**src/rtl/rr_arbiter.sv**
```systemverilog
// Request/grant arbiter with round-robin or fixed priority and optional grant hold.
// Two priority encoders (masked and unmasked request) pick the next winner; grant outputs are registered.

module priority_encoder #(
    parameter int WIDTH             = 4,
    parameter int LSB_HIGH_PRIORITY = 0
) (
    input  logic [WIDTH-1:0]         req_in,
    output logic                     valid,
    output logic [$clog2(WIDTH)-1:0] encoded,
    output logic [WIDTH-1:0]         unencoded
);

    localparam int unsigned ENC_W = $clog2(WIDTH);

    always_comb begin
        valid   = 1'b0;
        encoded = '0;
        for (int unsigned i = 0; i < WIDTH; i++) begin
            if (LSB_HIGH_PRIORITY != 0) begin
                if (req_in[i] && !valid) begin
                    valid   = 1'b1;
                    encoded = ENC_W'(i);
                end
            end else if (req_in[i]) begin
                valid   = 1'b1;
                encoded = ENC_W'(i);
            end
        end
    end

    always_comb begin
        unencoded = '0;
        if (valid) begin
            unencoded[encoded] = 1'b1;
        end
    end

endmodule

module rr_arbiter #(
    parameter int PORTS                 = 4,
    parameter int ARB_TYPE_ROUND_ROBIN  = 1,
    parameter int ARB_BLOCK             = 1,
    parameter int ARB_BLOCK_ACK         = 1,
    parameter int ARB_LSB_HIGH_PRIORITY = 0
) (
    input  logic                     clk,
    input  logic                     rst_n,
    input  logic [PORTS-1:0]         request,
    input  logic [PORTS-1:0]         acknowledge,
    output logic [PORTS-1:0]         grant,
    output logic                     grant_valid,
    output logic [$clog2(PORTS)-1:0] grant_encoded
);

    localparam int unsigned ENC_W = $clog2(PORTS);

    typedef enum logic {
        IDLE,
        GRANTED
    } state_t;

    state_t             state;
    logic [PORTS-1:0]   mask;
    logic [PORTS-1:0]   req_masked;

    logic               m_valid;
    logic [ENC_W-1:0]   m_enc;
    logic [PORTS-1:0]   m_onehot;
    logic               u_valid;
    logic [ENC_W-1:0]   u_enc;
    logic [PORTS-1:0]   u_onehot;

    logic               release_pt;
    logic [PORTS-1:0]   win_grant;
    logic [ENC_W-1:0]   win_enc;
    logic [PORTS-1:0]   next_mask;

    assign req_masked  = request & mask;
    assign grant_valid = (state == GRANTED);

    priority_encoder #(
        .WIDTH             (PORTS),
        .LSB_HIGH_PRIORITY (ARB_LSB_HIGH_PRIORITY)
    ) u_enc_masked (
        .req_in    (req_masked),
        .valid     (m_valid),
        .encoded   (m_enc),
        .unencoded (m_onehot)
    );

    priority_encoder #(
        .WIDTH             (PORTS),
        .LSB_HIGH_PRIORITY (ARB_LSB_HIGH_PRIORITY)
    ) u_enc_unmasked (
        .req_in    (request),
        .valid     (u_valid),
        .encoded   (u_enc),
        .unencoded (u_onehot)
    );

    // Idle is always a release point; while granted the release depends on the hold mode.
    always_comb begin
        release_pt = 1'b1;
        if (state == GRANTED && ARB_BLOCK != 0) begin
            if (ARB_BLOCK_ACK != 0) begin
                release_pt = |(grant & acknowledge);
            end else begin
                release_pt = ~|(grant & request);
            end
        end
    end

    always_comb begin
        if (ARB_TYPE_ROUND_ROBIN != 0 && m_valid) begin
            win_grant = m_onehot;
            win_enc   = m_enc;
        end else begin
            win_grant = u_onehot;
            win_enc   = u_enc;
        end
    end

    // Mask keeps only ports that come after the winner in rotation order; empty after the last one.
    always_comb begin
        next_mask = '0;
        for (int unsigned i = 0; i < PORTS; i++) begin
            if (ARB_LSB_HIGH_PRIORITY != 0) begin
                next_mask[i] = (ENC_W'(i) > win_enc);
            end else begin
                next_mask[i] = (ENC_W'(i) < win_enc);
            end
        end
    end

    always_ff @(posedge clk or negedge rst_n) begin
        if (!rst_n) begin
            state         <= IDLE;
            grant         <= '0;
            grant_encoded <= '0;
            mask          <= '0;
        end else if (release_pt) begin
            if (u_valid) begin
                state         <= GRANTED;
                grant         <= win_grant;
                grant_encoded <= win_enc;
                mask          <= next_mask;
            end else begin
                state <= IDLE;
                grant <= '0;
            end
        end
    end

endmodule

```
**config.mk**
```make
export PLATFORM = ihp-sg13g2
export DESIGN_NAME = rr_arbiter
export DESIGN_NICKNAME = d
export VERILOG_FILES = /design/src/rtl/rr_arbiter.sv
export SDC_FILE = /design/constraint.sdc
export NUM_CORES = 1
export LEC_CHECK = 0
export ABC_AREA = 1
export BUFFER_PORTS_ARGS = -buffer_cell sg13g2_buf_2
export CORE_AREA = 18 18 81 84
export CTS_CLUSTER_DIAMETER = 200
export CTS_CLUSTER_SIZE = 4
export DETAILED_ROUTE_END_ITERATION = 7
export DIE_AREA = 0 0 99 102
export SYNTH_ARGS = -nofsm -noshare
export SYNTH_HDL_FRONTEND = slang
export SYNTH_SLANG_ARGS = --single-unit
export TNS_END_PERCENT = 30
```
**constraint.sdc**
```tcl
create_clock -name clk -period 0.9 [get_ports clk]
set_input_delay 0.09 -clock clk [delete_from_list [all_inputs] [get_ports clk]]
set_output_delay 0.09 -clock clk [all_outputs]
set_load 0.01 [all_outputs]
```
==> results.sh, run 1 <==
export IMPL_syn_inst=65
export IMPL_cpMostUsedCell="nand2_1"
export IMPL_syn_nets=75
export IMPL_drt_iter0_drc=14
export IMPL_area_growth_pct=22.5
export IMPL_place_congestion=0.465
export IMPL_path_class="reg -> reg"
export IMPL_post_route_period_util_pct=89.6
export IMPL_insertedDiodeCount=0
export IMPL_relSlewSlack_pct=90.6
export IMPL_antenna_found_initial=0
export IMPL_rsz0062_at_grt="no"
export IMPL_dp_hpwl_um=1450
export IMPL_cp_cell_sequence="nand2_1, nand2_1, inv_2, a21oi_1, nand2_1, o21ai_1"
export IMPL_ff2ff_path_depth=6
export IMPL_post_cts_setup_buffers=0
export IMPL_cts_tree="done"
export IMPL_ctsResizeCount=0
export IMPL_crit_path_top_delay_cell="dfrbpq_1"
export IMPL_worstPathRequired_ns=0.92
export IMPL_cts_sinks=9
export IMPL_root_buffer="buf_2"
export IMPL_fp_dieW_um=99
export IMPL_cts_buffers=3
export IMPL_syn_area_um2=918
export IMPL_pin_count=17
export IMPL_coreArea_mm2=0.00401
export IMPL_ir_drop_v=0.00424
export IMPL_rrSetupSlack_ns=0.09
export IMPL_leakage_uw=0.180
export IMPL_clk_path_buf_depth=2
export IMPL_finClkSkew_ns=0.00222
export IMPL_min_period_ns=0.806
export IMPL_grtUsageTotal_pct=2.74
export IMPL_finalPower_uw=1540
export IMPL_endpoint_kind="flop"
export IMPL_design_die_area_mm2=0.0101
export IMPL_critPathMaxStageDelay_ns=0.22
export IMPL_die_h_um=102
export IMPL_clock_fmax_ghz=1.24
export IMPL_powerDensity_mw_per_mm2=1370
export IMPL_grt_pass1_vias=473
export IMPL_fin_tns_setup_ns=0
export IMPL_final_common_cell="buf_2"
export IMPL_clk_insertion_delay_late_ns=0.15
export IMPL_num_vias=449
export IMPL_dp_cells=81
export IMPL_rows=17
export IMPL_status="finished, final reports clean"
export IMPL_final_cell_mix="buf_2, nand2_1, dfrbpq_1"
export IMPL_maxCapViolations=0
export IMPL_hold_class="in -> async"
export IMPL_grt_first_pass_wirelength_um=2890
export IMPL_post_drt_wl_per_cell_um=20.2
export IMPL_drcViolationCount=0
export IMPL_viasPerCell=5.10
export IMPL_ys_warn_count=1
export IMPL_ys_seq_area_share_pct=48.0
export IMPL_drv_fanout=0
export IMPL_grt_max_degree=9
export IMPL_postCtsHoldBufs=0
export IMPL_finalSetupViolations=0
export IMPL_ant_nets=0
export IMPL_layout_drive_gt1_share_pct=35.2
export IMPL_io_buffers=16
export IMPL_cts_htree_levels=1
export IMPL_routed_wl_um=1780
export IMPL_critPathMaxFanout=4
export IMPL_grt_ovfl_total=0
export IMPL_slew_viol_final=0
export IMPL_worstReg2RegEnd="grant_encoded[0]"
export IMPL_synth_cell_types=18
export IMPL_initial_core_util_pct=22.9
export IMPL_tap_cells=0
export IMPL_hold_viol=0
export IMPL_avgSynthCellArea_um2=14.1
export IMPL_fin_cells=88
export IMPL_cp_arrival_ns=0.83
export IMPL_crit_path_start_kind="flop"
export IMPL_timing_rr_start="grant[3]"
export IMPL_firstDrtPassIters=2
export IMPL_fin_nets=99
export IMPL_synth_seq_cells=9
export IMPL_tightest_slew_ns=0.235
export IMPL_clkTransAtPathRegs_ns=0.05
==> registers in the layout, summed over array words and instances (netlist names) <==
signal         count
grant              4
mask               3
grant_encoded      1
grant_valid        1
==> area by class of cell <==
type	count	area, µm²
multi-input cells	49	435
flip-flops and latches	9	441
inverters	6	34.5
fillers	303	2880
clock buffers	3	27.2
repair buffers	20	181
clock inverters	1	5.44
==> Yosys cell counts (all sizes together) <==
master / count / area share, %
a21o: 1 / 1.4
a21oi: 3 / 3.0
and2: 1 / 0.99
buf: 1 / 0.79
dfrbpq: 9 / 48
inv: 6 / 3.8
nand2: 23 / 21
nand2b: 2 / 2.6
nand3: 3 / 3.0
nor2: 5 / 4.7
nor2b: 3 / 3.4
nor3: 3 / 3.0
o21ai: 5 / 4.9
==> routing by layer <==
layer	global-route usage (%)	routed length (µm)
Metal2	6.91	911
Metal3	4.31	843
Metal4	0	24
Metal5	0	0
==> cells by family after synthesis <==
logic type | count (synthesis) | synth area share, %
AO/OA/AOI/OAI | 9 | 9.29
flip-flops | 9 | 48.0
buffers and inverters | 7 | 4.55
AND/OR/NAND/NOR | 40 | 38.1
==> power breakdown <==
part           switching [µW]  internal [µW]  total, µW
logic                     300            250        550
registers                69.7            767        837
clock network            83.4           69.5        153
total                     453           1090       1540
==> metrics by stage <==
stage,utilization (%),area (µm²),setup slack (ns),hold WS [ns]
after detailed placement,26.5,1060,0.109,0.260
after floorplan,-,918,0.189,0.187
after global routing,28.1,1120,0.0162,0.0816
final,28.1,1120,0.0940,0.0978
after global placement,26.5,1060,0.122,0.261
after CTS,27.3,1100,0.0723,0.0911
==> worst max-delay path by stage <==
stage | start | slack (ns) | end
after global placement | grant[1] | 0.12 | mask[1]
after CTS | grant[2] | 0.07 | mask[1]
after floorplan | grant[1] | 0.19 | grant_encoded[0]
final | grant[3] | 0.09 | grant_encoded[0]
after global routing | mask[1] | 0.02 | grant[3]
after detailed placement | grant[2] | 0.11 | mask[1]
==> worst max-delay path: cells and delay by family (launching register included) <==
family | cells | cell delay, ns
flip-flops | 1 | 0.22
AO/OA/AOI/OAI | 2 | 0.21
AND/OR/NAND/NOR | 3 | 0.20
buffers and inverters | 1 | 0.05
No activity file was read; power rests on OpenSTA's default activity.
==> run 2: changes to the inputs <==
--- a/config.mk
+++ b/config.mk
@@ -5,7 +5,6 @@
 export SDC_FILE = /design/constraint.sdc
 export NUM_CORES = 1
 export LEC_CHECK = 0
-export ABC_AREA = 1
 export BUFFER_PORTS_ARGS = -buffer_cell sg13g2_buf_2
 export CORE_AREA = 18 18 81 84
 export CTS_CLUSTER_DIAMETER = 200
==> constraint.sdc (replaced) <==
create_clock -name clk -period 0.89 [get_ports clk]
set_input_delay 0.089 -clock clk [delete_from_list [all_inputs] [get_ports clk]]
set_output_delay 0.089 -clock clk [all_outputs]
set_load 0.01 [all_outputs]
==> run 2 against run 1 <==
Effect of this change: power rose by 16%; combinational power rose by 36%; clock-buffer cell count did not move; critical endpoint unchanged; clock power rose by 7%; fmax fell by 6.2%; largest cell class unchanged.
==> results.sh, run 2 <==
export IMPL_status="finished, final reports clean"
export IMPL_postCtsHoldBufs=0
export IMPL_leakage_uw=0.183
export IMPL_grt_ovfl_total=0
export IMPL_place_ws_ns=0.0323
export IMPL_clk_path_buf_depth=2
export IMPL_p_clk_share_pct=9.2
export IMPL_layout_setup_ws_ns=0.0309
export IMPL_clk_insertion_delay_late_ns=0.16
export IMPL_rows=17
export IMPL_powerDensity_mw_per_mm2=1580
export IMPL_ir_drop_v=0.00292
export IMPL_ys_top_cells_by_area="dfrbpq_1, a21o_1, nand2b_1, o21ai_1, nand2_1"
export IMPL_fp_dieW_um=99
export IMPL_yosys_cell_count_top_type="dfrbpq_1"
export IMPL_clock_fmax_ghz=1.16
export IMPL_rsz0062_at_grt="yes"
export IMPL_rrSetupSlack_ns=0.03
export IMPL_critPathMaxFanout=6
export IMPL_cts_buffers=3
export IMPL_hold_viol=0
export IMPL_grt_first_pass_wirelength_um=2920
export IMPL_insertedDiodeCount=0
export IMPL_initial_core_util_pct=22.1
export IMPL_num_vias=471
export IMPL_finClkSkew_ns=0.00207
export IMPL_crit_path_start_kind="flop"
export IMPL_endpoint_kind="flop"
export IMPL_cp_num_buf_inv=0
export IMPL_timing_rr_start="grant[1]"
export IMPL_hold_class="in -> async"
export IMPL_ff2ff_path_depth=4
export IMPL_pin_count=17
export IMPL_tightest_slew_ns=0.165
export IMPL_syn_inst=53
export IMPL_grt_max_degree=8
export IMPL_firstDrtPassIters=4
export IMPL_grtUsageTotal_pct=2.68
export IMPL_syn_area_um2=885
export IMPL_clkTransAtPathRegs_ns=0.06
export IMPL_post_drt_wl_per_cell_um=24.7
export IMPL_synth_top_cell_area_share_pct=49.8
export IMPL_avgSynthCellArea_um2=16.7
export IMPL_io_buffers=16
export IMPL_drt_iter0_drc=44
export IMPL_path_class="reg -> reg"
export IMPL_cp_cell_sequence="a22oi_1, and3_2, or2_2, mux2_1"
export IMPL_die_h_um=102
export IMPL_hold_slack_ns=0.137
export IMPL_maxCapViolations=0
export IMPL_routed_wl_um=1980
export IMPL_cts_sinks=9
export IMPL_largest_reg_flops=4
export IMPL_antenna_found_initial=0
export IMPL_fill_cells=285
export IMPL_area_growth_pct=27.5
export IMPL_ys_seq_area_share_pct=49.8
export IMPL_p_seq_share_pct=48.7
export IMPL_crit_path_top_delay_cell="and3_2"
export IMPL_cts_tree="done"
export IMPL_reg_top3="grant (4), mask (3)"
export IMPL_p_comb_share_pct=42.1
export IMPL_ys_warn_count=1
export IMPL_viasPerCell=5.89
export IMPL_post_route_period_util_pct=96.5
export IMPL_yosys_area_top_type="dfrbpq_1"
export IMPL_area_sequential_um2=446
export IMPL_multiInputGateArea_um2=397
export IMPL_dp_hpwl_um=1550
export IMPL_ant_nets=0
export IMPL_fin_nets=91
export IMPL_final_common_cell="buf_2"
export IMPL_root_buffer="buf_2"
export IMPL_cp_arrival_ns=0.91
export IMPL_final_cell_mix="buf_2, nand2_1, dfrbpq_1, buf_1"
export IMPL_cts_htree_levels=1
export IMPL_cp_top_family="simple AND/OR/NAND/NOR gates"
export IMPL_relSlewSlack_pct=93.4
export IMPL_synth_cell_types=18
export IMPL_p_switching_uw=501
export IMPL_drv_fanout=0
export IMPL_synth_seq_cells=9
export IMPL_min_period_ns=0.859
export IMPL_worstPathRequired_ns=0.94
export IMPL_syn_nets=63
export IMPL_swShare_pct=28.2
export IMPL_tap_cells=0
export IMPL_intPower_uw=1280
export IMPL_yosys_most_used_dff="dfrbpq_1"
export IMPL_grt_pass1_vias=456
export IMPL_critPathMaxStageDelay_ns=0.21
export IMPL_worstReg2RegEnd="grant_encoded[0]"
export IMPL_place_congestion=0.476
export IMPL_coreArea_mm2=0.00401
export IMPL_slew_viol_final=0
export IMPL_design_die_area_mm2=0.0101
export IMPL_synth_commonest_cells="dfrbpq_1, nand2_1, a21o_1, nand2b_1, o21ai_1"
export IMPL_finalSetupViolations=0
export IMPL_drcViolationCount=0
export IMPL_top_register="grant"
export IMPL_layout_drive_gt1_share_pct=35.0
## run 2: layer usage
layer	vias to the layer above	global-route usage [%]	wire length (µm)
Metal2	213	7.29	1080
Metal1	250	-	-
Metal4	0	0	31
Metal5	-	0	0
Metal3	8	3.79	872
## run 2: final cells by class
class / count / area share (%)
repair buffers: 25 / 20.9
inverters: 3 / 1.45
clock buffers: 3 / 2.41
clock inverters: 1 / 0.482
multi-input cells: 39 / 35.2
flip-flops and latches: 9 / 39.5
## run 2: worst max path at each step
stage,start,to,slack [ns],cells past startpoint
floorplan,grant[0],grant_encoded[0],0.08,4
global placement,grant[3],grant_encoded[0],0.04,4
detailed placement,grant[3],grant_encoded[0],0.03,4
CTS,grant[3],grant_encoded[0],0.02,4
global route,grant[1],mask[0],-0.02,5
finish,grant[1],grant_encoded[0],0.03,4
## run 2: kinds of logic (layout without fill, tap and decap cells)
group           count (synthesis)  after routing  share of synthesized area, %
buf+inv                         5             32                          5.33
compound gates                 19             19                          22.9
flops                           9              9                          49.8
simple gates                   19             19                          19.9
mux                             1              1                          2.05
## run 2: power groups by stage
stage	combinational, µW	sequential (µW)	clock, µW
after global routing	828	884	181
final	749	866	164
after global placement	622	867	0
after CTS	635	863	166
after floorplan	433	894	0
after detailed placement	639	867	0
## run 2: timing repair
item	4_1_cts	5_1_grt
gates resized for setup	0	8
setup endpoints to repair	0	5
setup buffers	0	5
## run 2: metrics by stage
stage / util [%] / area [µm²] / std cells / total power (µW) / setup TNS, ns
2_1_floorplan: - / 885 / 53 / 1330 / 0
3_3_place_gp: 25.7 / 1030 / 71 / 1490 / 0
3_5_place_dp: 25.7 / 1030 / 71 / 1510 / 0
4_1_cts: 26.5 / 1060 / 75 / 1660 / 0
5_1_grt: 28.1 / 1130 / 80 / 1890 / -0.0205
6_report: 28.1 / 1130 / 80 / 1780 / 0
==> run 3: changes to the inputs <==
--- a/config.mk
+++ b/config.mk
@@ -11,6 +11,7 @@
 export CTS_CLUSTER_SIZE = 4
 export DETAILED_ROUTE_END_ITERATION = 7
 export DIE_AREA = 0 0 99 102
+export PLACE_DENSITY_LB_ADDON = 0.05
 export SYNTH_ARGS = -nofsm -noshare
 export SYNTH_HDL_FRONTEND = slang
 export SYNTH_SLANG_ARGS = --single-unit
==> run 3 against run 2 <==
Effect of this change: register-to-register slack improved by 0.04 ns; non-clock buffer count did not move; power fell by 1.4%; via count fell by 6.6%; sequential cell count did not move; core utilization did not move.
==> results.sh, run 3 (synthesized netlist as in run 2, its figures left out) <==
export IMPL_cts_buffers=3
export IMPL_post_cts_setup_buffers=0
export IMPL_status="finished, final reports clean"
export IMPL_insertedDiodeCount=0
export IMPL_ir_drop_v=0.0113
export IMPL_stdcell_area_mm2=0.00113
export IMPL_clock_fmax_ghz=1.22
export IMPL_drcViolationCount=0
export IMPL_swShare_pct=27.7
export IMPL_hold_viol=0
export IMPL_p_comb_share_pct=43.1
export IMPL_dp_hpwl_um=1550
export IMPL_slew_viol_final=0
export IMPL_fin_tns_setup_ns=0
export IMPL_maxCapViolations=0
export IMPL_crit_path_start_kind="flop"
export IMPL_placed_cell_area_mm2=0.00109
export IMPL_final_common_cell="buf_2"
export IMPL_postCtsHoldBufs=0
export IMPL_design_die_area_mm2=0.0101
export IMPL_tightest_slew_ns=0.185
export IMPL_layout_drive_gt1_share_pct=35.0
export IMPL_die_h_um=102
export IMPL_rows=17
export IMPL_cp_arrival_ns=0.87
export IMPL_top_register="grant"
export IMPL_root_buffer="buf_2"
export IMPL_post_drt_wl_per_cell_um=23.5
export IMPL_intPower_uw=1270
export IMPL_finalSetupViolations=0
export IMPL_ant_nets=0
export IMPL_num_vias=440
export IMPL_critPathMaxStageDelay_ns=0.19
export IMPL_leakage_uw=0.182
export IMPL_endpoint_kind="flop"
export IMPL_ctsResizeCount=0
export IMPL_post_route_period_util_pct=92.0
export IMPL_cts_sinks=9
export IMPL_rsz0062_at_grt="no"
export IMPL_finalPower_uw=1750
export IMPL_cts_tree="done"
export IMPL_drt_iter0_drc=41
export IMPL_fin_nets=91
export IMPL_io_buffers=16
export IMPL_clk_path_buf_depth=2
export IMPL_cts_htree_levels=1
export IMPL_critPathMaxFanout=3
export IMPL_clk_insertion_delay_late_ns=0.16
export IMPL_place_congestion=0.471
export IMPL_antenna_found_initial=0
export IMPL_tap_cells=0
export IMPL_firstDrtPassIters=4
export IMPL_fp_dieW_um=99
export IMPL_clkTransAtPathRegs_ns=0.06
export IMPL_cp_cell_sequence="a22oi_1, and3_2, or2_2, mux2_1"
export IMPL_coreArea_mm2=0.00401
export IMPL_powerDensity_mw_per_mm2=1550
export IMPL_final_cell_mix="buf_2, dfrbpq_1, nand2_1"
export IMPL_p_switching_uw=486
export IMPL_worstPathRequired_ns=0.94
export IMPL_hold_slack_ns=0.0913
export IMPL_grt_pass1_vias=517
export IMPL_reg_top3="grant (4), mask (3)"
export IMPL_p_seq_share_pct=47.7
export IMPL_grt_max_degree=9
export IMPL_grt_ovfl_total=0
export IMPL_area_growth_pct=27.5
export IMPL_p_clk_share_pct=9.2
export IMPL_drv_fanout=0
export IMPL_crit_path_top_delay_cell="dfrbpq_1"
export IMPL_hold_class="in -> async"
export IMPL_pin_count=17
export IMPL_path_class="reg -> reg"
export IMPL_relSlewSlack_pct=92.6
export IMPL_routed_wl_um=1880
export IMPL_initial_core_util_pct=22.1
export IMPL_min_period_ns=0.819
export IMPL_largest_reg_flops=4
export IMPL_viasPerCell=5.50
export IMPL_finClkSkew_ns=0.000580
export IMPL_grtUsageTotal_pct=2.89
export IMPL_grt_first_pass_wirelength_um=3060
[run 3: path summary, 6_finish.rpt]
path | from | endpoint | slack (ns) | cells after the start
worst max-delay path | grant[3] | grant_encoded[0] | 0.07 | 4
worst min-delay path | rst_n | mask[1] | 0.09 | 1
worst max register to register | grant[3] | grant_encoded[0] | 0.07 | 4
worst min register to register | grant_encoded[0] | grant_encoded[0] | 0.33 | 1
max in group asynchronous | rst_n | mask[0] | 0.60 | 2
min in group clk | request[0] | grant[0] | 0.15 | 3
[run 3: routing by layer]
| metal | track usage (%) | vias to the layer above | wire, µm |
|---|---|---|---|
| Metal2 | 7.43 | 190 | 956 |
| Metal3 | 4.42 | 2 | 913 |
| Metal1 | - | 248 | - |
| Metal5 | 0 | - | 0 |
| Metal4 | 0 | 0 | 12 |
[run 3: through the flow]
stage / std cells / utilization (%) / setup slack (ns)
after global placement: 76 / 27.1 / 0.0527
final: 80 / 28.1 / 0.0709
after detailed placement: 76 / 27.1 / 0.0530
after CTS: 80 / 27.9 / 0.0476
after floorplan: 53 / - / 0.0788
after global routing: 80 / 28.1 / 0.0000121
[run 3: power by group through the flow]
stage	registers, µW	clock network (µW)	logic (µW)
finish	837	161	756
global route	854	194	864
CTS	840	174	764
detailed placement	851	0	760
global placement	852	0	775
floorplan	894	0	433
[run 3: critical path: cells and delay by family (launching register included)]
| family | cells | cell delay [ns] |
|---|---|---|
| mux | 1 | 0.15 |
| flops | 1 | 0.19 |
| compound gates | 1 | 0.08 |
| simple gates | 2 | 0.29 |
[run 3: cell type report]
cell class                      count  area (µm²)
Fill cell                         293        2880
Sequential cell                     9         441
Multi-Input combinational cell     39         405
Timing Repair Buffer               25         234
Clock buffer                        3        27.2
Inverter                            3        16.3
Clock inverter                      1        5.44
